File: src/rtl/branch_predictor.sv
// Bimodal branch predictor: a PC-indexed table of 2-bit saturating counters read in
// Fetch, with misprediction detection, training and saturating statistics in Execute.
module branch_predictor #(
    parameter int INDEX_WIDTH = 6,
    parameter int CNT_WIDTH   = 32
) (
    input  logic                 clk_i,
    input  logic                 reset_n_i,
    input  logic [31:0]          pc_f_i,
    output logic                 pred_taken_f_o,
    input  logic [31:0]          pc_e_i,
    input  logic [1:0]           branch_op_e_i,
    input  logic                 pred_taken_e_i,
    input  logic                 pc_src_res_e_i,
    input  logic                 stall_e_i,
    input  logic                 flush_e_i,
    output logic                 mispredict_e_o,
    output logic [CNT_WIDTH-1:0] branch_count_o,
    output logic [CNT_WIDTH-1:0] mispredict_count_o
);
    // Branch classes: 00 non-branch, 01 conditional branch, 10 jump; 11 acts as non-branch.
    localparam logic [1:0] OP_BRANCH = 2'b01;
    localparam int         DEPTH     = 1 << INDEX_WIDTH;

    logic [1:0]             table_q [DEPTH];
    logic [INDEX_WIDTH-1:0] index_f;
    logic [INDEX_WIDTH-1:0] index_e;
    logic [1:0]             entry_e;
    logic [1:0]             entry_next;
    logic                   valid_e;
    logic                   train;
    logic [CNT_WIDTH-1:0]   branch_count_q;
    logic [CNT_WIDTH-1:0]   mispredict_count_q;
    logic                   unused_pc_bits;

    assign index_f = pc_f_i[INDEX_WIDTH+1:2];
    assign index_e = pc_e_i[INDEX_WIDTH+1:2];
    assign unused_pc_bits = ^{pc_f_i[31:INDEX_WIDTH+2], pc_f_i[1:0],
                              pc_e_i[31:INDEX_WIDTH+2], pc_e_i[1:0]};

    // The read sees the registered table, so a same-index update shows up next cycle.
    assign pred_taken_f_o = table_q[index_f][1];

    // A stalled instruction repeats, so only the unstalled copy trains or counts.
    assign valid_e        = ~stall_e_i & ~flush_e_i;
    assign mispredict_e_o = valid_e & (pred_taken_e_i != pc_src_res_e_i);
    assign train          = valid_e & (branch_op_e_i == OP_BRANCH);
    assign entry_e        = table_q[index_e];

    always_comb begin
        entry_next = entry_e;
        if (pc_src_res_e_i) begin
            if (entry_e != 2'b11) entry_next = entry_e + 2'd1;
        end else begin
            if (entry_e != 2'b00) entry_next = entry_e - 2'd1;
        end
    end

    always_ff @(posedge clk_i or negedge reset_n_i) begin
        if (!reset_n_i) begin
            for (int i = 0; i < DEPTH; i++) table_q[i] <= 2'b01;
            branch_count_q     <= '0;
            mispredict_count_q <= '0;
        end else begin
            if (train) table_q[index_e] <= entry_next;
            if (train && (branch_count_q != '1))
                branch_count_q <= branch_count_q + CNT_WIDTH'(1);
            if (mispredict_e_o && (mispredict_count_q != '1))
                mispredict_count_q <= mispredict_count_q + CNT_WIDTH'(1);
        end
    end

    assign branch_count_o     = branch_count_q;
    assign mispredict_count_o = mispredict_count_q;

endmodule

File: config.mk
export PLATFORM = asap7
export DESIGN_NAME = branch_predictor
export DESIGN_NICKNAME = d
export VERILOG_FILES = /design/src/rtl/branch_predictor.sv
export SDC_FILE = /design/constraint.sdc
export NUM_CORES = 1
export LEC_CHECK = 0
export BUFFER_PORTS_ARGS = -buffer_cell BUFx2_ASAP7_75t_R
export CORE_UTILIZATION = 45
export CORNER = BC
export DETAILED_ROUTE_END_ITERATION = 7
export GPL_TIMING_DRIVEN = 1
export PLACE_DENSITY = 0.68
export SLEW_MARGIN = 0
export SYNTH_ARGS = -nofsm -noshare
export SYNTH_HDL_FRONTEND = slang
export SYNTH_SLANG_ARGS = --single-unit
File: constraint.sdc
# times in ps, capacitances in fF
create_clock -name clk_i -period 290 [get_ports clk_i]
set_clock_uncertainty 5 [all_clocks]
set_input_delay 14.5 -clock clk_i [delete_from_list [all_inputs] [get_ports clk_i]]
set_output_delay 14.5 -clock clk_i [all_outputs]
set_load 1 [all_outputs]
# Yosys cells after proc, flatten, opt, wreduce, memory -nomap -nowiden
# Index checks and enable logic that the tools add are counted.
dict set report totals {
  in_bits 72
  romBits 0
  register_bits 192
  ram_bits 0
  latch_bits 0
  mem_count 0
}
dict set report classes {
  n_lt_le_gt_ge 3
  n_div 0
  shift 0
  addsub 4
  reduce_logical 4
  n_eq_ne 5
  n_bitwise 7
  n_mux 12
  mul 0
}
# op count
set op_table {}
lappend op_table {{bitwise mux 128 bit} 1}
lappend op_table {{adder 32 x 1 -> 32 bit, second input constant} 2}
lappend op_table {{!= test 32 bit, second input constant} 2}
lappend op_table {{binary-select mux 2 bit (select 6 bit)} 2}
lappend op_table {{two-way mux 2 bit} 8}
lappend op_table {{>= comparator 7 bit, second input constant} 2}
lappend op_table {{NOT 6 -> 7 bit} 2}
lappend op_table {{demux 2 bit (select 6 bit)} 1}
lappend op_table {{less-than comparator 7 x 1 -> 1 bit, second input constant} 1}
lappend op_table {{bitwise AND 1 bit} 3}
lappend op_table {{logical AND 1 bit} 3}
lappend op_table {{adder 2 x 1 -> 2 bit, second input constant} 1}
lappend op_table {{equality test 2 x 1 -> 1 bit, second input constant} 1}
lappend op_table {{!= test 2 bit, second input constant} 1}
lappend op_table {{NOT 1 bit} 2}
lappend op_table {{nonzero test 2 bit} 1}
lappend op_table {{subtractor 2 x 1 -> 2 bit, second input constant} 1}
lappend op_table {{!= test 1 bit} 1}

# Depth between registers and ports, before layout
# Gate-level depths: netlist of run 1.
dict set report logic_depth {
  ltp_word 8
  mapped_depth 11
}

# Worst setup path before layout of run 1
# Ideal clock, no wire load.
dict set report synth_path {
  path_type {register to register}
  startpoint {register branch_count_q[0], in the netlist branch_count_o[0]}
  endpoint {register branch_count_q[28], in the netlist branch_count_o[28]}
  path_buffers 1
  path_stages_with_launch 10
  arrival_ps 270.6
  period_less_slack_ps 290.3
  setup_ps 14.7
  slack_ps -0.3
  path_cell_list {DFFASRHQNx1 > OR3x1 > OR5x1 > OR4x1 > OAI21x1 > OR5x1 > BUFx2 > OR2x2 > OR3x1 > XNOR2x2}
}
dict set report synth_between {
  elab_chain_cells 2
}
# element line
set synth_rtl {}
lappend synth_rtl {{start, declared} 32} ;# logic [CNT_WIDTH-1:0] branch_count_q;
lappend synth_rtl {{start signal, assigned} 67} ;# branch_count_q <= branch_count_q + CNT_WIDTH'(1);
lappend synth_rtl {{parallel branches: the longest is 2 deep, another holds adder 32 x 1 -> 32 bit} n/a}
# Several ways; the timed one is not identified.
# A chain may end at the register's enable or synchronous reset.

# Worst setup path after layout of run 1
dict set report layout_path {
  startpoint {register table_q[105] in the netlist's numbering}
  endpoint {register table_q[14] in the netlist's numbering}
}
dict set report layout_between {
  elab_chain_cells 7
}
# element line
set layout_rtl {}
lappend layout_rtl {{start, declared} 25} ;# logic [1:0] table_q [DEPTH];
lappend layout_rtl {{start signal, assigned by index} 65} ;# if (train) table_q[index_e] <= entry_next;
lappend layout_rtl {{binary-select mux 2 bit (select 6 bit) *} 48} ;# assign entry_e = table_q[index_e];
lappend layout_rtl {{two-way mux 2 bit (implied by the code) * (2 in a row)} 48}
lappend layout_rtl {{!= test 2 bit or nonzero test 2 bit (tied branches)} {53, 55}}
lappend layout_rtl {{two-way mux 2 bit (on tied branches)} {53, 55}}
lappend layout_rtl {{two-way mux 2 bit *} 52} ;# if (pc_src_res_e_i) begin
lappend layout_rtl {{bitwise mux 128 bit *} 65}
# Every way passes the cells marked *; elsewhere a longest branch is shown, timed or not. The select of a mux whose other input is x is not followed.

==> impl_metrics.ini, run 1 <==
[final_layout]
ff_latch_area_um2 = 72.8
fin_nets = 1664
multi_input_area_um2 = 82.3
n_antenna_cell = 0
fin_cells = 1747
nFillCells = 1972
area_delta_synth_final_pct = 16.8
drive_above_1_share_pct = 34.6

[logic_synthesis]
synth_cell_types = 31
synth_compound_area_share_pct = 20.1
yosysTopAreaCell = DFFASRHQNx1
ys_ff_latch = 192
synth-xor-area-share_pct = 3.60
synthAdderAreaFrac_pct = 0.172
avgSynthCellArea_um2 = 0.133
yosys.area_share.simple_pct = 24.8
synth_seq_area_share_pct = 43.0
ys_warn_count = 1
synthesis.area_um2 = 169
synth_comb_area_leader = simple AND/OR/NAND/NOR gates
ys_top_cells_by_count = DFFASRHQNx1, NAND2x1, INVx1, AO21x1, AND2x2
synthArstFlopShare_pct = 100
synthCells = 1275
synth_top_area_share_pct = 43.0
synth_area_leaders = DFFASRHQNx1, NAND2x1, AO21x1
yosysMostFrequentCell = DFFASRHQNx1
ys.flop_type = DFFASRHQNx1

[pwr]
internal_power_mw = 1.47
combPwrFrac_pct = 23.0
p_clk_share_pct = 38.4
p_total_mw = 2.20
power_density_nw_per_um2 = 11100
ir_drop_mv = 4.60
seqPwrFrac_pct = 38.7
power.leakage_nw = 117
p_sw_mw = 0.730
switching_share_pct = 33.2

[timing]
hold_viol = 0
worstMarginPinSlew_ps = 142
finalCritPeriodShare_pct = 100
drv_slew = 0
max_slew_margin_pct = 55.5
min_period_ps = 290
hold_slack_ps = 2.88
setup_ws_ps = -0.204
setup_viol = 2
fmax_mhz = 3450
rsz0062_at_grt = yes

[clock_tree]
clock-root-buffer = BUFx4
clk_latency_ps = 68
cts.sinks = 192
cts_tree = built
path_clk_slew_ps = 15
clk_path_buf_depth = 2
numCtsBuffers = 17
htree_levels = 4

[critical_path]
required_ps = 345
crit_fanout = 22
setup.worst_path.class = reg -> reg
slowest_delay_ps = 44
crit_chain = BUFx3 > NAND2x1 > OA211x2 > AO21x1 > AO222x2 > AO222x2 > OR3x1 > MAJx3 > BUFx12f > AO21x1
worst_setup_path_end_kind = register
crit_slowest_cell = DFFASRHQNx1
arrival_ps = 345
path_delay_family = compound AO/OA/AOI/OAI gates
start_kind = register
crit_buf_inv = 2

[drt]
drcViolationCount = 0
drt-vias-per-instance = 7.10
dr_wl_m4_um = 354
vias = 12400
ant_nets = 0
firstDrtPassIters = 4
wl_m3_mm = 1.86
totalWireLength_mm = 3.73
m2_length_mm = 1.45
routedWlPerCell_um = 2.14
drtIter0Drc = 324

[grt]
grt_busiest_layer = M2
grt_pass1_vias = 11100
grt_pass1_wl_mm = 5.81
grt_util_m3_pct = 20.0
m2_usage_pct = 24.4
grt_max_degree = 38
grt_use_m4_pct = 2.04
overflow = 0
track_usage_pct = 9.95

[floorplan]
fp.dieH_um = 21.4
fp-row-count = 71
die-area_um2 = 458
start_util_pct = 45.7
io_pins = 138
fp.dieW_um = 21.4
coreArea_um2 = 371

[outcome]
violations = setup timing
status = finished with violations

[place]
gp_congestion = 0.575
pre_cts_slack_ps = 3.15
dp_hpwl_mm = 2.69
dp_cells = 1699
port_buffers = 85

[worst_hold_path]
hold_path.class = in -> async

[job]
max-cap-violations = 0
-- sequential cells by signal (all words and copies together), names as in the netlist --
name                count
mispredict_count_o     32
branch_count_o         32
table_q               128
-- power by group through the flow --
stage / logic [mW] / clock network (mW) / registers [mW]
6_report: 0.505 / 0.843 / 0.850
3_5_place_dp: 0.483 / 0 / 0.870
2_1_floorplan: 0.368 / 0 / 0.869
3_3_place_gp: 0.479 / 0 / 0.868
5_1_grt: 0.528 / 0.882 / 0.854
4_1_cts: 0.489 / 0.854 / 0.851
-- per-stage QoR --
step           utilization, %  TNS, ps  area (um^2)
2_1_floorplan               -        0          178
3_3_place_gp             51.1        0          189
3_5_place_dp             51.1        0          189
4_1_cts                  53.1        0          197
5_1_grt                  53.3     -436          198
6_report                 53.3   -0.231          198
-- area by class of cell --
cell class              instances  share of cell area (%)
flip-flops and latches        192                    36.8
clock buffers                  20                    2.03
well taps                     142                    2.10
tie cells                     192                    4.25
inverters                     160                    3.56
multi-input cells             843                    41.7
repair buffers                186                    8.35
clock inverters                12                    1.20
-- cells by family after synthesis --
| logic type | count (synthesis) |
|---|---|
| XOR/XNOR | 38 |
| AO/OA/AOI/OAI | 332 |
| other | 1 |
| flip-flops | 192 |
| adder cells (fa/ha/maj) | 2 |
| AND/OR/NAND/NOR | 471 |
| buffers and inverters | 239 |
-- worst min-delay path, cell delays in order --
cell,delay [ps]
BUFx2,10
BUFx2,12
BUFx2,11
BUFx4,21
BUFx6f,22
-- metal layers --
| layer | vias up | share of wire (%) |
|---|---|---|
| M4 | 82 | 9.5 |
| M3 | 756 | 50 |
| M2 | 6932 | 39 |
| M7 | - | 0 |
| M5 | 0 | 2.0 |
| M1 | 4635 | - |
| M6 | 0 | 0 |
-- layout by cell type (no fill, tap or decap), types with 4 or more instances in the layout --
| master | synthesis | layout |
|---|---|---|
| XNOR2x2 | 37 | 37 |
| OR3x1 | 68 | 67 |
| NAND2x1 | 166 | 166 |
| BUFx6f | 15 | 12 |
| BUFx2 | 52 | 93 |
| INVx5 | 0 | 4 |
| CKINVDCx6p67 | 0 | 4 |
| OA21x2 | 80 | 80 |
| OAI21x1 | 14 | 14 |
| AOI21x1 | 5 | 5 |
| TIEHIx1 | 1 | 192 |
| OR2x2 | 18 | 18 |
| NOR2x1 | 70 | 70 |
| OR5x1 | 9 | 9 |
| OA211x2 | 93 | 93 |
| AO21x1 | 133 | 133 |
| OR4x1 | 20 | 20 |
| BUFx10 | 0 | 16 |
| INVx1 | 158 | 158 |
| AND2x2 | 100 | 100 |
| AND3x1 | 17 | 17 |
| DFFASRHQNx1 | 192 | 192 |
| BUFx3 | 11 | 75 |
| BUFx12f | 0 | 5 |
-- path summary, 6_finish.rpt --
path | start | to | slack (ps) | cells past startpoint
worst max-delay path | table_q[105] | table_q[14] | -0.2 | 10
worst min-delay path | reset_n_i | table_q[103] | 3 | 5
worst max register to register | table_q[105] | table_q[14] | -0.2 | 10
worst min register to register | branch_count_o[30] | branch_count_o[31] | 34 | 1
max in group asynchronous | reset_n_i | table_q[70] | 184 | 5
min in group clk_i | pc_e_i[7] | table_q[94] | 7 | 5
-- timing repair --
| action | CTS | global route |
|---|---|---|
| hold endpoints to repair | 57 | 0 |
| gates cloned | 0 | 1 |
| hold buffers | 11 | 0 |
| endpoints found under the setup margin | 1 | 102 |
| pin swaps | 1 | 64 |
| resized for setup | 1 | 8 |
| setup buffers | 5 | 0 |
No activity file was read; power rests on OpenSTA's default activity.
==> inputs of run 2 (changes only) <==
--- a/config.mk
+++ b/config.mk
@@ -8,9 +8,11 @@
 export BUFFER_PORTS_ARGS = -buffer_cell BUFx2_ASAP7_75t_R
 export CORE_UTILIZATION = 45
 export CORNER = BC
+export CTS_BUF_LIST = BUFx4_ASAP7_75t_R BUFx8_ASAP7_75t_R
 export DETAILED_ROUTE_END_ITERATION = 7
 export GPL_TIMING_DRIVEN = 1
 export PLACE_DENSITY = 0.68
+export REMOVE_ABC_BUFFERS = 1
 export SLEW_MARGIN = 0
 export SYNTH_ARGS = -nofsm -noshare
 export SYNTH_HDL_FRONTEND = slang
==> impl_metrics.ini, run 2 (synthesis results as in run 1) <==
[critical_path]
timing.rr.end = table_q[86]
critPathLaunch = table_q[105]
crit_fanout = 17
r2r-start = table_q[105]
crit_chain = BUFx3 > NAND2x1 > OA211x2 > AO21x1 > AO222x2 > AO222x2 > OR3x1 > MAJx3 > BUFx6f > AO21x1
worst_setup_path_end_kind = register
crit_path_end = table_q[86]
required_ps = 341
reg2reg_slack_ps = 2
r2r_cells = 10
setup.worst_path.class = reg -> reg
start_kind = register
slowest_delay_ps = 44
crit_slowest_cell = DFFASRHQNx1
arrival_ps = 339

[grt]
overflow = 0
track_usage_pct = 10.4
grt_pass1_vias = 11100
grt_max_degree = 40
grt_pass1_wl_mm = 6.00

[timing]
finalCritPeriodShare_pct = 99.1
hold_viol = 0
worstMarginPinSlew_ps = 171
fmax_mhz = 3480
drv_slew = 0
max_slew_margin_pct = 46.7
rsz0062_at_grt = yes
setup_ws_ps = 2.47
min_period_ps = 288
setup_viol = 0

[outcome]
status = complete, no violations

[place]
gp_congestion = 0.554
port_buffers = 85
dp_hpwl_mm = 2.76
pre_cts_slack_ps = -2.64

[floorplan]
die-area_um2 = 458
fp.dieH_um = 21.4
coreArea_um2 = 371
io_pins = 138
start_util_pct = 45.7
fp-row-count = 71
fp.dieW_um = 21.4

[drt]
m2_length_mm = 1.49
dr_wl_m4_um = 419
wl_m3_mm = 1.90
drt-vias-per-instance = 7.25
totalWireLength_mm = 3.86
drcViolationCount = 0
firstDrtPassIters = 4
vias = 12600
routedWlPerCell_um = 2.22
drtIter0Drc = 314
ant_nets = 0

[pwr]
power_density_nw_per_um2 = 10400
power.leakage_nw = 115
p_total_mw = 2.02
ir_drop_mv = 3.85

[clock_tree]
htree_levels = 4
clk_latency_ps = 63
path_clk_slew_ps = 16
cts.sinks = 192
numCtsBuffers = 17
cts_tree = built
clk_path_buf_depth = 2
clock-root-buffer = BUFx4

[final_layout]
ff_latch_area_um2 = 72.8
area_delta_synth_final_pct = 15.0
multi_input_area_um2 = 82.3
drive_above_1_share_pct = 34.3
layout_common_cells = DFFASRHQNx1, TIEHIx1, NAND2x1
nFillCells = 1988
fin_nets = 1660
n_antenna_cell = 0
largest_reg_flops = 128
regMostFlops = table_q

[worst_hold_path]
hold_path.class = in -> reg
holdPathStages = 6

[job]
max-cap-violations = 0
[run 2: critical path: cells and delay by family (launching register included)]
| family | cells | cell delay, ps |
|---|---|---|
| AO/OA/AOI/OAI | 5 | 123 |
| adder cells (fa/ha/maj) | 1 | 34 |
| buffers and inverters | 2 | 37 |
| flip-flops | 1 | 44 |
| AND/OR/NAND/NOR | 2 | 31 |
[run 2: metrics by stage]
stage	utilization (%)	instances	setup TNS, ps	hold slack [ps]	area, um^2
2_1_floorplan	-	1387	0	-16.3	170
3_3_place_gp	51.1	1696	0	26.3	189
3_5_place_dp	51.1	1696	-21.0	26.5	189
4_1_cts	52.4	1738	0	1.18	194
5_1_grt	52.5	1741	-5.72	2.07	195
6_report	52.5	1741	0	5.00	195
[run 2: cell type report]
class                   instances  area share (%)
multi-input cells             843            42.3
flip-flops and latches        192            37.4
inverters                     160            3.61
tie cells                     192            4.32
well taps                     142            2.13
clock buffers                  21            1.74
clock inverters                 9           0.382
repair buffers                182            8.13
[run 2: what timing repair did]
item / in CTS / in global routing
gates resized for setup: 0 / 2
hold buffers: 10 / 0
setup endpoints to repair: 1 / 4
pin swaps: 0 / 1
endpoints found under the hold margin: 62 / 0
setup buffers: 2 / 3
[run 2: metal layers]
layer | vias up | global-route usage [%] | share of wire [%]
M1 | 4625 | - | -
M2 | 7139 | 25.8 | 39
M3 | 804 | 20.6 | 49
M4 | 51 | 2.59 | 11
M5 | 0 | 1.67 | 1.3
M6 | 0 | 0 | 0
M7 | - | 0 | 0
[run 2: how the worst min path moves through the flow]
| stage | startpoint | end | slack [ps] |
|---|---|---|---|
| detailed placement | reset_n_i | branch_count_o[16] | 26 |
| CTS | flush_e_i | mispredict_count_o[13] | 1 |
| finish | flush_e_i | mispredict_count_o[13] | 5 |
| floorplan | reset_n_i | table_q[0] | -16 |
| global route | flush_e_i | mispredict_count_o[13] | 2 |
| global placement | reset_n_i | branch_count_o[18] | 26 |
[run 2: report_power, final]
part           switching, mW  internal, mW  leakage (nW)
clock                  0.360         0.317          3.43
sequential            0.0469         0.802          21.9
combinational          0.262         0.232          89.7
total                  0.669          1.35           115
